==> config.mk <==
export PLATFORM = asap7
export DESIGN_NAME = mem_stage_lsu
export DESIGN_NICKNAME = d
export VERILOG_FILES = /design/src/rtl/riscv_mem_pkg.sv /design/src/rtl/load_formatter.sv /design/src/rtl/mem_stage_lsu.sv
export SDC_FILE = /design/constraint.sdc
export NUM_CORES = 1
export LEC_CHECK = 0
export BUFFER_PORTS_ARGS = -buffer_cell BUFx2_ASAP7_75t_R
export CORE_MARGIN = 2
export CORE_UTILIZATION = 53
export CORNER = BC
export CTS_BUF_LIST = BUFx8_ASAP7_75t_R
export DETAILED_ROUTE_END_ITERATION = 10
export GPL_TIMING_DRIVEN = 0
export PLACE_DENSITY = 0.92
export REMOVE_ABC_BUFFERS = 1
export SLEW_MARGIN = 25
export SYNTH_ARGS = -nofsm -noshare
export SYNTH_HDL_FRONTEND = slang
export SYNTH_SLANG_ARGS = --single-unit
export TNS_END_PERCENT = 20
==> constraint.sdc <==
# times in ps, capacitances in fF
create_clock -name clk -period 199 [get_ports clk]
set_input_delay 39.8 -clock clk [delete_from_list [all_inputs] [get_ports clk]]
set_output_delay 39.8 -clock clk [all_outputs]
set_load 0.5 [all_outputs]
==> src/rtl/riscv_mem_pkg.sv <==
// Shared definitions for the memory-stage load/store unit.
// Holds the funct3 access-size codes, the LSU FSM state encoding, the
// default bus-timeout depth, the bus request payload and size decode helpers.
package riscv_mem_pkg;

  localparam int unsigned MAX_WAIT_DEFAULT = 16;

  localparam logic [2:0] F3_B  = 3'b000;
  localparam logic [2:0] F3_H  = 3'b001;
  localparam logic [2:0] F3_W  = 3'b010;
  localparam logic [2:0] F3_BU = 3'b100;
  localparam logic [2:0] F3_HU = 3'b101;

  typedef enum logic [1:0] {
    ST_IDLE   = 2'd0,
    ST_ACCESS = 2'd1,
    ST_DONE   = 2'd2
  } lsu_state_e;

  typedef enum logic [1:0] {
    SZ_BYTE = 2'd0,
    SZ_HALF = 2'd1,
    SZ_WORD = 2'd2
  } acc_size_e;

  // Bus request payload captured when an access is issued.
  typedef struct packed {
    logic        we;
    logic [31:0] addr;
    logic [3:0]  be;
    logic [31:0] wdata;
  } bus_req_t;

  // Access size from funct3[1:0]; reserved encodings fall through to word.
  function automatic acc_size_e size_of(input logic [1:0] size_bits);
    acc_size_e sz;
    case (size_bits)
      2'b00:   sz = SZ_BYTE;
      2'b01:   sz = SZ_HALF;
      default: sz = SZ_WORD;
    endcase
    return sz;
  endfunction

  function automatic logic is_misaligned(input acc_size_e sz, input logic [1:0] addr_lo);
    logic mis;
    case (sz)
      SZ_HALF: mis = addr_lo[0];
      SZ_WORD: mis = (addr_lo != 2'b00);
      default: mis = 1'b0;
    endcase
    return mis;
  endfunction

endpackage

==> src/rtl/load_formatter.sv <==
// Load result formatter: selects the byte/halfword lane addressed by addr
// and sign- or zero-extends it according to funct3.
// Ports: rdata (bus word), addr (byte offset in word), funct3 (size/sign),
//        result (formatted 32-bit load value).
module load_formatter
  import riscv_mem_pkg::*;
(
  input  logic [31:0] rdata,
  input  logic [1:0]  addr,
  input  logic [2:0]  funct3,
  output logic [31:0] result
);

  logic [7:0]  w_byte;
  logic [15:0] w_half;

  always_comb begin
    w_byte = 8'h00;
    w_half = 16'h0000;
    result = rdata;

    case (addr)
      2'd0:    w_byte = rdata[7:0];
      2'd1:    w_byte = rdata[15:8];
      2'd2:    w_byte = rdata[23:16];
      default: w_byte = rdata[31:24];
    endcase
    w_half = addr[1] ? rdata[31:16] : rdata[15:0];

    case (funct3)
      F3_B:    result = {{24{w_byte[7]}}, w_byte};
      F3_H:    result = {{16{w_half[15]}}, w_half};
      F3_BU:   result = {24'h000000, w_byte};
      F3_HU:   result = {16'h0000, w_half};
      default: result = rdata;
    endcase
  end

endmodule

==> src/rtl/mem_stage_lsu.sv <==
// Memory-stage load/store unit: issues one bus access per load/store,
// stalls the pipeline until the bus answers (or times out), formats load
// data and flags misaligned accesses.
// Ports: clk/reset (sync, active-high); MemWriteM/MemReadM/Funct3M/
//        AluResultM/WriteDataM from EX/MEM; ReadDataM, StallM, MisalignM,
//        BusErrM to the pipeline; mem_req/mem_we/mem_addr/mem_wdata/mem_be
//        and mem_ready/mem_rdata on the bus side.
module mem_stage_lsu
  import riscv_mem_pkg::*;
#(
  parameter int unsigned MAX_WAIT = MAX_WAIT_DEFAULT
) (
  input  logic        clk,
  input  logic        reset,
  input  logic        MemWriteM,
  input  logic        MemReadM,
  input  logic [2:0]  Funct3M,
  input  logic [31:0] AluResultM,
  input  logic [31:0] WriteDataM,
  output logic [31:0] ReadDataM,
  output logic        StallM,
  output logic        MisalignM,
  output logic        BusErrM,
  output logic        mem_req,
  output logic        mem_we,
  output logic [31:0] mem_addr,
  output logic [31:0] mem_wdata,
  output logic [3:0]  mem_be,
  input  logic        mem_ready,
  input  logic [31:0] mem_rdata
);

  localparam int unsigned WAIT_W = (MAX_WAIT < 2) ? 1 : $clog2(MAX_WAIT);

  lsu_state_e        r_state;
  logic [WAIT_W-1:0] r_wait;
  logic [2:0]        r_funct3;
  logic [1:0]        r_addr_lo;
  logic              r_is_load;

  acc_size_e   w_size;
  logic        w_access;
  logic        w_misaligned;
  logic        w_timeout;
  bus_req_t    w_req;
  logic [31:0] w_fmt;

  // Decode the incoming request and build the lane-replicated bus payload.
  always_comb begin
    w_size       = size_of(Funct3M[1:0]);
    w_access     = MemWriteM | MemReadM;
    w_misaligned = is_misaligned(w_size, AluResultM[1:0]);
    w_req.we     = MemWriteM;
    w_req.addr   = {AluResultM[31:2], 2'b00};
    w_req.be     = 4'b0000;
    w_req.wdata  = 32'h0000_0000;
    if (MemWriteM) begin
      case (w_size)
        SZ_BYTE: begin
          w_req.be    = 4'b0001 << AluResultM[1:0];
          w_req.wdata = {4{WriteDataM[7:0]}};
        end
        SZ_HALF: begin
          w_req.be    = AluResultM[1] ? 4'b1100 : 4'b0011;
          w_req.wdata = {2{WriteDataM[15:0]}};
        end
        default: begin
          w_req.be    = 4'b1111;
          w_req.wdata = WriteDataM;
        end
      endcase
    end
  end

  // Stall starts in the issue cycle itself so the instruction stays in M.
  always_comb begin
    StallM    = 1'b0;
    MisalignM = 1'b0;
    if (!reset) begin
      StallM    = (r_state == ST_ACCESS) ||
                  ((r_state == ST_IDLE) && w_access && !w_misaligned);
      MisalignM = (r_state == ST_IDLE) && w_access && w_misaligned;
    end
  end

  assign w_timeout = (r_wait == WAIT_W'(MAX_WAIT - 1));

  load_formatter u_load_formatter (
    .rdata  (mem_rdata),
    .addr   (r_addr_lo),
    .funct3 (r_funct3),
    .result (w_fmt)
  );

  // Access FSM with registered bus and result outputs.
  always_ff @(posedge clk) begin
    if (reset) begin
      r_state   <= ST_IDLE;
      r_wait    <= '0;
      r_funct3  <= 3'b000;
      r_addr_lo <= 2'b00;
      r_is_load <= 1'b0;
      ReadDataM <= 32'h0000_0000;
      BusErrM   <= 1'b0;
      mem_req   <= 1'b0;
      mem_we    <= 1'b0;
      mem_addr  <= 32'h0000_0000;
      mem_wdata <= 32'h0000_0000;
      mem_be    <= 4'b0000;
    end else begin
      BusErrM <= 1'b0;
      case (r_state)
        ST_IDLE: begin
          if (w_access && !w_misaligned) begin
            mem_req   <= 1'b1;
            mem_we    <= w_req.we;
            mem_addr  <= w_req.addr;
            mem_be    <= w_req.be;
            mem_wdata <= w_req.wdata;
            r_funct3  <= Funct3M;
            r_addr_lo <= AluResultM[1:0];
            r_is_load <= !MemWriteM;
            r_wait    <= '0;
            r_state   <= ST_ACCESS;
          end
        end
        ST_ACCESS: begin
          if (mem_ready) begin
            mem_req <= 1'b0;
            mem_we  <= 1'b0;
            if (r_is_load) ReadDataM <= w_fmt;
            r_state <= ST_DONE;
          end else if (w_timeout) begin
            mem_req <= 1'b0;
            mem_we  <= 1'b0;
            BusErrM <= 1'b1;
            if (r_is_load) ReadDataM <= 32'h0000_0000;
            r_state <= ST_DONE;
          end else begin
            r_wait <= r_wait + WAIT_W'(1);
          end
        end
        ST_DONE: r_state <= ST_IDLE;
        default: r_state <= ST_IDLE;
      endcase
    end
  end

endmodule

Word level (Yosys, flattened, before mapping)
Cells that the tools add are included.
Word-level totals
  register bits after elaboration: 113
  bits of input ports: 104
  output and inout bits: 105
  logic and storage cells: 80
Cells by class
  add/subtract/negate cells: 1
  eq/ne operators: 14
  shift-type cells: 1
  multiplexer cells: 29
  bitwise logic cells: 2
  reductions and logical operators: 21
Operator list (number)
  32-bit two-way mux: 4
  32-bit case mux with 4 select lines: 1
  36-bit case mux with 2 select lines: 1
  36-bit two-way mux: 1
  8-bit case mux with 3 select lines: 1
  16-bit two-way mux: 1
  4-bit two-way mux: 4
  2-bit by 1-bit == test with 1-bit output (second input constant): 4
  2-bit logical NOT: 4
  2-bit case mux with 2 select lines: 2
  4-bit case mux with 2 select lines: 1
  1-bit two-way mux: 7
  3-bit == test (second input constant): 2
  2-bit two-way mux: 3
  1-bit case mux with 2 select lines: 3
  3-bit AND reduction: 2
  2-bit nonzero test: 3
  4-bit by 1-bit adder with 4-bit output (second input constant): 1
  2-bit == test (second input constant): 2
  4-bit == test (second input constant): 1
  1-bit logical AND: 4
  2-bit inequality test (second input constant): 2
  2-bit AND reduction: 2
  4-bit AND reduction: 1
  10 further kinds: 11

Longest topological paths before layout
Gate-level depths: netlist (run 1).
  word-level depth: 8
  depth in mapped cells: 8
  mapped depth without buffers: 5

Modules after synthesis
Synthesis (run 1) repeated with hierarchy kept, for this count alone.
Unflattened totals
  cells, all modules: 734
  area, all modules: 86.911 sq um
By module, submodules not included
  mem_stage_lsu: instances 1, cells each 602, area each 73.614 sq um, sequential area each 32.951 sq um
  load_formatter: instances 1, cells each 132, area each 13.297 sq um, sequential area each 0.000 sq um

Worst setup path after synthesis (run 1)
OpenSTA, ideal clock, no wires.
  kind: flip-flop to flip-flop
  start: register r_addr_lo[0]
  end: register ReadDataM[16]
  setup time: 9.1 ps
  arrival time: 176.3 ps
  data required time: 189.9 ps
  path slack: 13.6 ps
  stages on the path, launching flop included: 8
  path buffers: 2
  clock period less this slack: 185.4 ps
  path through: DFFHQNx1 -> BUFx6f -> AND2x4 -> AO21x2 -> AO32x1 -> OA21x2 -> BUFx6f -> AO221x2
On the way
  cells in the longest elaborated chain, start to end: 5
  elaborated cells between the ends (all ways): 7
  those cells by class: 2 x eq/ne; 4 x mux; 1 x reduce/logical
Ends and longest elaborated chain
  start, declared: RTL line mem_stage_lsu.sv:38  | logic [1:0] r_addr_lo;
  start signal, assigned: RTL line mem_stage_lsu.sv:121  | r_addr_lo <= AluResultM[1:0];
  2-bit == test, or another cell as far along: RTL line load_formatter.sv:22  | case (addr)
  8-bit case mux with 3 select lines (*): RTL line load_formatter.sv:22
  32-bit case mux with 4 select lines (*): RTL line load_formatter.sv:30  | case (funct3)
  32-bit two-way mux (*): RTL line mem_stage_lsu.sv:131  | if (r_is_load) ReadDataM <= w_fmt;
  32-bit two-way mux (*): RTL line mem_stage_lsu.sv:128  | if (mem_ready) begin
  end signal, assigned: RTL line mem_stage_lsu.sv:131
  end, declared: RTL line mem_stage_lsu.sv:20  | output logic [31:0] ReadDataM,
Mark *: on every way between the ends. The rest lies on a longest branch, timed or not. The select of a mux whose other input is x is not followed.
A chain may end at the register's enable or synchronous reset.

Worst setup path in the final report (run 1)
  start: register r_state[0]
  end: output StallM
On the way
  cells in the longest elaborated chain, start to end: 5
  elaborated cells between the ends (all ways): 6
  those cells by class: 1 x eq/ne; 1 x mux; 4 x reduce/logical
Ends and longest elaborated chain
  start, declared: RTL line mem_stage_lsu.sv:35  | lsu_state_e r_state;
  start signal, assigned: RTL line mem_stage_lsu.sv:98  | r_state <= ST_IDLE;
  start signal, assigned: RTL line mem_stage_lsu.sv:124  | r_state <= ST_ACCESS;
  start signal, assigned: RTL line mem_stage_lsu.sv:132  | r_state <= ST_DONE;
  2-bit logical NOT: RTL line mem_stage_lsu.sv:81  | ((r_state == ST_IDLE) && w_access && !w_misaligned);
  1-bit logical AND (2 in a row): RTL line mem_stage_lsu.sv:81
  1-bit logical OR (*): RTL line mem_stage_lsu.sv:80  | StallM = (r_state == ST_ACCESS) ||
  1-bit two-way mux (*): RTL line mem_stage_lsu.sv:79  | if (!reset) begin
  end, declared: RTL line mem_stage_lsu.sv:21  | output logic StallM,
Mark *: on every way between the ends. The rest lies on a longest branch, timed or not.

==> results of run 1 <==
==> cells by family after synthesis <==
| logic type | synth area share, % |
|---|---|
| simple gates | 16.2 |
| buf+inv | 11.6 |
| other cells | 0.0561 |
| compound gates | 29.9 |
| flops | 42.3 |
==> through the flow <==
step                      util (%)  setup WS [ps]  power (W)  hold WS [ps]
after global routing          68.6          -8.71    0.00233          7.34
after detailed placement      64.5          -84.1    0.00145          34.9
after CTS                     68.5          -3.74    0.00227          7.78
after floorplan                  -          -47.0    0.00129          34.0
final                         68.6          -4.77    0.00227          8.93
after global placement        64.4           -134    0.00144          34.7
==> Yosys cell counts, drive strengths merged <==
cell | n | area, sq um
AND4 | 4 | 0.408
BUF | 44 | 3.43
OAI22 | 7 | 1.02
OR3 | 5 | 0.437
OR4 | 2 | 0.204
AO221 | 24 | 3.75
AOI211 | 1 | 0.175
NOR2 | 9 | 0.787
OR5 | 1 | 0.117
OAI21 | 8 | 0.933
OA211 | 52 | 6.07
OR2 | 50 | 4.37
AO32 | 33 | 3.85
AND2 | 46 | 4.20
AO21 | 58 | 5.10
OA21 | 17 | 1.74
AOI21 | 4 | 0.467
INV | 128 | 5.61
DFFHQN | 113 | 33.0
AO22 | 2 | 0.262
NAND2 | 11 | 1.02
AND3 | 12 | 1.05
TIELO | 1 | 0.0437
==> power groups by stage <==
stage	Clock (W)	Combinational, W	Sequential [W]
floorplan	0	0.000309	0.000985
global placement	0	0.000452	0.000989
detailed placement	0	0.000456	0.000990
CTS	0.000828	0.000483	0.000959
global route	0.000860	0.000507	0.000960
finish	0.000825	0.000486	0.000958
==> layout make-up <==
| type | instances | area (sq um) | share of cell area (%) |
|---|---|---|---|
| tie cells | 2 | 0.0875 | 0.0891 |
| well taps | 88 | 2.57 | 2.61 |
| clock buffers | 21 | 3.67 | 3.74 |
| repair buffers | 217 | 16.2 | 16.5 |
| flip-flops and latches | 113 | 33.0 | 33.6 |
| inverters | 128 | 5.70 | 5.81 |
| multi-input cells | 349 | 36.4 | 37.1 |
| clock inverters | 11 | 0.598 | 0.609 |
==> state kept, by name, indices dropped and copies added (netlist names) <==
name       count
r_funct3       3
mem_be         4
BusErrM        1
mem_req        1
mem_addr      30
mem_wdata     32
r_addr_lo      2
mem_we         1
r_is_load      1
r_wait         4
r_state        2
ReadDataM     32
==> routing by layer <==
layer / up-vias / GRT usage (%) / wire length [um]
M1: 2543 / - / -
M2: 3429 / 19.5 / 719
M3: 614 / 16.6 / 896
M4: 120 / 8.17 / 417
M5: 4 / 3.92 / 120
M6: 0 / 0 / 0
M7: - / 0 / 0
==> worst max-delay path by stage <==
stage                                to  slack [ps]  cells after the start        from
after floorplan           mem_wdata[24]         -47                      5       reset
after global placement    mem_wdata[26]        -134                      6       reset
after detailed placement      mem_be[0]         -84                      5  Funct3M[1]
after CTS                        StallM          -4                      4  r_state[0]
after global routing             StallM          -9                      4  r_state[0]
final                            StallM          -5                      4  r_state[0]
==> cell usage in the layout (no fill, tap or decap), types with 8 or more instances in the layout <==
cell,count
AO21x1,56
BUFx8,21
OA211x2,52
BUFx2,204
NAND2x1,9
AND2x2,43
INVx1,132
NOR2x1,8
AO221x2,17
OR2x2,50
OAI21x1,8
OA21x2,19
AO32x1,33
DFFHQNx1,110
BUFx3,10
AND3x1,12
==> worst max-delay path, cell delays in order, from the launching register on <==
cell	delay (ps)
DFFHQNx1	38
OA211x2	33
OA21x2	16
OA21x2	17
BUFx2	13
==> timing repair <==
action,CTS,global route
setup endpoints to repair,98,44
cloned,2,1
setup buffers,11,0
pin swaps,9,1
gates resized for setup,13,1
==> flow_summary.json, run 1 <==
{
  "clockRootBuffer": "BUFx8",
  "dr.first_iter.drc_count": 252,
  "power.net_switching_w": 0.000582,
  "clkPwrFrac_pct": 36.4,
  "r2r-start": "r_wait[1]",
  "cp-start-kind": "register",
  "place_area_sq_um": 92.3,
  "grt_max_degree": 72,
  "hold_viol": 0,
  "clock_skew_ps": 2.57,
  "stdcell_area_sq_um": 98.2,
  "power.leakage_nw": 64.3,
  "max_cap_violations": 0,
  "row_count": 44,
  "r2r-end": "ReadDataM[6]",
  "area_delta_synth_final_pct": 25.9,
  "status": "finished with violations",
  "dp_cells": 883,
  "arrival_ps": 164,
  "final.setup.worst_slack_ps": -4.77,
  "core_area_sq_um": 143,
  "r2r_cells": 4,
  "path_class": "register to output port",
  "syn-cell-area_sq_um": 78.0,
  "clk_latency_ps": 46,
  "drcViolationCount": 0,
  "htree_num_levels": 4,
  "clockBufferDepth": 2,
  "max_freq_ghz": 4.91,
  "hp-start": "WriteDataM[3]",
  "grt_pass1_vias": 6109,
  "cts_buffers": 17,
  "grt_pass1_wl_um": 3220,
  "yosysWarnings": 1,
  "violations": "setup timing",
  "nFillCells": 683,
  "pin_count": 209,
  "pwr-share-seq_pct": 42.2,
  "synthCells": 632,
  "r2r_slack_ps": 4,
  "gp_congestion": 0.579,
  "rsz0062_at_grt": "yes",
  "slew_headroom_pct": 64.1,
  "overflow": 0,
  "combinationalPowerShare_pct": 21.4,
  "start_util_pct": 54.5,
  "critPathMaxFanout": 2,
  "synth_seq_cells": 113,
  "via_count": 6710,
  "cts_sinks": 113,
  "io_buffers": 206,
  "critPathCaptureType": "output port",
  "min_period_ps": 204,
  "via_per_inst": 7.22,
  "holdPathStages": 2,
  "antennaDiodeCount": 0,
  "hpwlAfterDp_um": 1580,
  "cts_tree": "built",
  "power_density_nw_per_um2": 23100,
  "ys_types": 30,
  "die-area_sq_um": 260,
  "finalSetupViolations": 2,
  "dr.pass1.iters": 4,
  "worst_pin_slew_ps": 115,
  "min_to": "mem_wdata[3]",
  "synth_area_per_cell_sq_um": 0.123,
  "ys_seq_area_share_pct": 42.3,
  "gr-usage-all-layers_pct": 9.70,
  "clk_pin_slew_ps": 11,
  "min_path_type": "input pin to register",
  "drive_above_1_share_pct": 52.1,
  "cell_internal_pwr_w": 0.00169,
  "die_y_um": 16.1,
  "ant_nets": 0,
  "crit_required_ps": 159,
  "die_w_um": 16.1,
  "fin_crit_sh_pct": 102,
  "nets": 932,
  "slew_viol_final": 0,
  "wirelength_um": 2150,
  "hold_buffers": 0,
  "final_cells": 929,
  "final.setup.tns_ps": -6.86,
  "routedWlPerCell_um": 2.32,
  "vdd_drop_max_mv": 6.40,
  "swShare_pct": 25.6
}
Note: power is estimated with default switching activity, not from simulation.
==> inputs of run 2 (changes only) <==
- CORE_UTILIZATION: 53 -> 54
- SYNTH_HIERARCHICAL: not set -> 1
- SYNTH_MINIMUM_KEEP_SIZE: not set -> 0
==> run 2 against run 1 <==
The flow still finishes with violations (setup timing). Total power rose by 7.3%. Combinational power rose by 24%. Via count rose by 16%. Worst setup slack got worse by 18 ps. Clock-buffer cell count rose by 1. Non-clock buffer count rose by 19. Final cell count rose by 12%. Largest cell class unchanged.
==> flow_summary.json, run 2 <==
{
  "die-area_sq_um": 278,
  "die_y_um": 16.7,
  "grt_pass1_wl_um": 3640,
  "grt_pass1_vias": 6872,
  "htree_num_levels": 4,
  "hpwlAfterDp_um": 1630,
  "arrival_ps": 182,
  "critPathMaxFanout": 45,
  "synth_area_per_cell_sq_um": 0.118,
  "synth.area.top_cells": "DFFHQNx1 (38%), AO21x1 (8.2%), INVx1 (6.2%), OA211x2 (6.2%), AND2x2 (5.8%)",
  "clk_latency_ps": 47,
  "wirelength_um": 2480,
  "synthCells": 734,
  "antennaDiodeCount": 0,
  "async_flop_share_pct": 0,
  "drive_above_1_share_pct": 47.0,
  "dr.pass1.iters": 4,
  "row_count": 46,
  "via_count": 7761,
  "gp_congestion": 0.578,
  "synth_common_cells": "INVx1 (124), DFFHQNx1 (113), AO21x1 (81)",
  "drcViolationCount": 0,
  "via_per_inst": 7.48,
  "min_period_ps": 222,
  "dr.first_iter.drc_count": 236,
  "layout_common_cells": "BUFx2 (203), INVx1 (120), DFFHQNx1 (112), AO21x1 (80), AND2x2 (57)",
  "finalSetupViolations": 58,
  "cp_cell_sequence": "BUFx6f -> INVx8 -> BUFx16f -> BUFx16f -> AND3x1 -> BUFx3",
  "rsz0062_at_grt": "yes",
  "routedWlPerCell_um": 2.39,
  "final_core_utilization_pct": 70.1,
  "cp-start-kind": "input pin",
  "core_area_sq_um": 156,
  "crit_required_ps": 159,
  "yosysTopAreaCellShare_pct": 37.9,
  "clockRootBuffer": "BUFx8",
  "die_w_um": 16.7,
  "dr_wl_m4_um": 463,
  "fin_crit_sh_pct": 111,
  "final.setup.worst_slack_ps": -22.9,
  "hold_buffers": 0,
  "top_regs": "ReadDataM x32, mem_wdata x32, mem_addr x30",
  "power_density_nw_per_um2": 22200,
  "synth_ff_type": "DFFHQNx1",
  "gr-usage-all-layers_pct": 10.1,
  "power.leakage_nw": 73.1,
  "ys_types": 30,
  "finalPower_w": 0.00244,
  "pin_count": 209,
  "yosysTopAreaCell": "DFFHQNx1",
  "ys_seq_area_share_pct": 37.9,
  "violations": "setup timing",
  "cp_common_cell": "BUFx16f",
  "yosysWarnings": 33,
  "start_util_pct": 55.6,
  "worst_pin_slew_ps": 158,
  "io_buffers": 206,
  "status": "finished with violations",
  "vdd_drop_max_mv": 6.91,
  "max_stage_delay_ps": 23,
  "syn-cell-area_sq_um": 86.9,
  "hold_viol": 0,
  "cts_buffers": 17,
  "area_delta_synth_final_pct": 26.0,
  "min_path_type": "input pin to register",
  "cts_sinks": 113,
  "cpMaxStageDelayCell": "BUFx6f",
  "clock_skew_ps": 3.27,
  "nets": 1037,
  "synth_seq_cells": 113,
  "synth.most_common_cell": "INVx1",
  "critPathCaptureType": "output port",
  "clockBufferDepth": 2,
  "grt_max_degree": 46,
  "slew_viol_final": 0,
  "max_freq_ghz": 4.51,
  "path_class": "input pin to output port",
  "m2Wirelength_um": 814,
  "layout_commonest_cell": "BUFx2",
  "cts_tree": "built",
  "max_cap_violations": 0,
  "ant_nets": 0,
  "overflow": 0,
  "wl_m3_um": 1090,
  "slew_headroom_pct": 50.6,
  "clk_pin_slew_ps": 13
}
-- run 2: cell count changes after synthesis, sizes merged, moves of 12 or more --
cell	delta
AND5	+32
OR2	-14
NOR2	+31
OR3	+27
AO21	+23
BUF	+23
AND2	+12
-- run 2: critical path: cells and delay by family --
kind          cells  cell delay [ps]
buf+inv           5               96
simple gates      1               22
-- run 2: cell type report --
cell class | count | area, sq um
timing repair inverter | 4 | 0.233
clock inverter | 10 | 0.700
tap | 92 | 2.68
tie | 2 | 0.0875
inverter | 125 | 5.77
clock buffer | 22 | 3.85
timing repair buffer | 236 | 19.3
fill | 768 | 46.7
multi-input combinational | 434 | 44.0
sequential | 113 | 33.0
-- run 2: cells by family after synthesis --
logic type | count (synthesis) | synth area share [%]
AO/OA/AOI/OAI | 207 | 25.7
buffers and inverters | 192 | 12.8
flip-flops | 113 | 37.9
other | 1 | 0.0503
AND/OR/NAND/NOR | 221 | 23.6
-- run 2: what timing repair did --
| action | in CTS | in global routing |
|---|---|---|
| pin swaps | 6 | 15 |
| setup endpoints to repair | 108 | 68 |
| setup buffers | 14 | 8 |
| cloned | 9 | 4 |
| resized for setup | 39 | 16 |
-- run 2: worst paths after layout --
kind	cells past startpoint	slack, ps	from	to
min reg2reg	2	44	mem_be[0]	mem_be[0]
max	6	-23	reset	MisalignM
max reg2reg	10	-18	r_state[0]	mem_addr[5]
min	2	7	WriteDataM[5]	mem_wdata[5]
-- run 2: metrics by stage --
stage / setup WS [ps] / instance area (sq um) / TNS [ps] / cells / hold WS (ps)
2_1_floorplan: -81.8 / 81.3 / -7441 / 668 / 34.5
3_3_place_gp: -273 / 99.0 / -27830 / 966 / 43.0
3_5_place_dp: -106 / 100 / -9372 / 971 / 43.4
4_1_cts: -17.2 / 108 / -158 / 1026 / 7.19
5_1_grt: -25.9 / 110 / -560 / 1038 / 4.48
6_report: -22.9 / 110 / -425 / 1038 / 7.12
-- run 2: routing by layer --
| metal | GRT usage [%] | vias to the layer above |
|---|---|---|
| M7 | 0 | - |
| M4 | 8.13 | 112 |
| M2 | 20.2 | 3973 |
| M6 | 0 | 0 |
| M3 | 17.9 | 727 |
| M5 | 3.49 | 2 |
| M1 | - | 2947 |
-- run 2: report_power, final --
group / leakage, nW / switching (W) / internal (W)
combinational: 50.8 / 0.000280 / 0.000324
clock: 3.81 / 0.000363 / 0.000517
sequential: 18.5 / 0.0000199 / 0.000931
total: 73.1 / 0.000664 / 0.00177
==> inputs of run 3 (changes only) <==
- CORE_UTILIZATION: 54 -> 49
- PLACE_DENSITY: 0.92 -> 0.88
- clock period: 199 -> 181 ps (I/O delays scaled with it)
==> run 3 against run 2 <==
The run still ends with setup timing unresolved. Sequential power is 9% higher. Global-route usage down 0.43 points. Die area is 7.7% higher. Critical endpoint is now StallM. Combinational power is 12% higher.
==> flow_summary.json, run 3 (synthesis gave the netlist of run 2 again) <==
{
  "status": "finished with violations",
  "violations": "setup timing",
  "ff_latch_area_sq_um": 33.0,
  "nFillCells": 843,
  "cts_buffers": 17,
  "cp-start-kind": "input pin",
  "final.setup.worst_slack_ps": -35.5,
  "power_density_nw_per_um2": 24000,
  "clockRootBuffer": "BUFx8",
  "min_period_ps": 217,
  "final_cells": 1047,
  "layout_commonest_cell": "BUFx2",
  "grt_max_degree": 47,
  "min_path_type": "input pin to register",
  "arrival_ps": 180,
  "worst_pin_slew_ps": 169,
  "area_delta_synth_final_pct": 26.6,
  "finalSetupViolations": 103,
  "top_regs": "ReadDataM x32, mem_wdata x32, mem_addr x30",
  "path_class": "input pin to output port",
  "hold_viol": 0,
  "clkPwrFrac_pct": 34.8,
  "clk_pin_slew_ps": 13,
  "dr_wl_m4_um": 491,
  "cts_tree": "built",
  "gp_congestion": 0.566,
  "dr.pass1.iters": 4,
  "via_count": 7833,
  "die_y_um": 17.3,
  "gr-usage-all-layers_pct": 9.64,
  "swShare_pct": 29.0,
  "crit_required_ps": 145,
  "fin_crit_sh_pct": 120,
  "dr.first_iter.drc_count": 249,
  "wirelength_um": 2510,
  "clockBufferDepth": 2,
  "dp_cells": 975,
  "nets": 1043,
  "grt_pass1_vias": 7016,
  "row_count": 48,
  "start_util_pct": 50.7,
  "io_buffers": 206,
  "stdcell_area_sq_um": 110,
  "cell_internal_pwr_w": 0.00187,
  "power.net_switching_w": 0.000764,
  "slew_viol_final": 0,
  "max_cap_violations": 0,
  "via_per_inst": 7.48,
  "critPathMaxFanout": 38,
  "hpwlAfterDp_um": 1660,
  "m2Wirelength_um": 849,
  "wl_m3_um": 1060,
  "clk_latency_ps": 47,
  "drive_above_1_share_pct": 47.7,
  "critPathCaptureType": "output port",
  "combinationalPowerShare_pct": 25.6,
  "antennaDiodeCount": 0,
  "drcViolationCount": 0,
  "cts_sinks": 113,
  "die_w_um": 17.3,
  "power.leakage_nw": 73.3,
  "clock_skew_ps": 2.82,
  "rsz0062_at_grt": "yes",
  "ant_nets": 0,
  "overflow": 0,
  "grt_pass1_wl_um": 3760,
  "routedWlPerCell_um": 2.39,
  "pin_count": 209,
  "multiInputGateArea_sq_um": 44.5,
  "die-area_sq_um": 300,
  "core_area_sq_um": 171,
  "pwr-share-seq_pct": 39.6,
  "htree_num_levels": 4,
  "slew_headroom_pct": 47.3,
  "layout_common_cells": "BUFx2 (204), INVx1 (120), DFFHQNx1 (111), AO21x1 (79), AND2x2 (55)",
  "max_freq_ghz": 4.62,
  "place_area_sq_um": 100,
  "vdd_drop_max_mv": 7.95
}
## run 3: power by group through the flow
stage | registers, W | logic, W | clock network, W
floorplan | 0.00107 | 0.000398 | 0
global placement | 0.00107 | 0.000577 | 0
detailed placement | 0.00107 | 0.000587 | 0
CTS | 0.00105 | 0.000656 | 0.000921
global route | 0.00105 | 0.000701 | 0.000952
finish | 0.00104 | 0.000676 | 0.000916
## run 3: path summary, 6_finish.rpt
| path | startpoint | to | slack (ps) | depth (start not counted) |
|---|---|---|---|---|
| worst max-delay path | reset | StallM | -36 | 5 |
| worst min-delay path | WriteDataM[1] | mem_wdata[1] | 4 | 2 |
| worst max register to register | r_addr_lo[1] | ReadDataM[6] | -26 | 9 |
| worst min register to register | r_wait[3] | BusErrM | 46 | 2 |
## run 3: worst max-delay path, stage by stage
cell and delay, ps:
BUFx4f 38, INVx6 28, BUFx16f 27, OA21x2 20, BUFx3 12
## run 3: area by class of cell
type | instances | share of cell area, %
sequential | 113 | 30.0
inverter | 125 | 5.22
multi-input combinational | 435 | 40.5
timing repair inverter | 4 | 0.199
clock buffer | 18 | 2.86
timing repair buffer | 241 | 17.6
tap | 96 | 2.54
clock inverter | 13 | 0.994
tie | 2 | 0.0795
## run 3: metal layers
metal,global-route usage [%],vias to the layer above
M5,2.88,2
M3,17.1,791
M2,19.8,3963
M4,7.92,115
M7,0,-
M1,-,2960
M6,0,2
## run 3: what timing repair did
action,in CTS,in global routing
endpoints found under the setup margin,113,107
setup buffers,23,5
gates resized for setup,43,3
hold buffers,0,0
cloned,10,3
pin swaps,12,10
## run 3: metrics by stage
| stage | power (W) | hold WS [ps] | setup WS (ps) | util, % | TNS, ps |
|---|---|---|---|---|---|
| after floorplan | 0.00147 | 30.9 | -96.2 | - | -9046 |
| after detailed placement | 0.00166 | 45.7 | -111 | 58.6 | -10719 |
| final | 0.00264 | 3.53 | -35.5 | 64.2 | -1957 |
| after global placement | 0.00165 | 43.6 | -291 | 57.8 | -29707 |
| after global routing | 0.00270 | 0.899 | -38.9 | 64.2 | -2346 |
| after CTS | 0.00262 | 1.72 | -37.5 | 63.7 | -2102 |
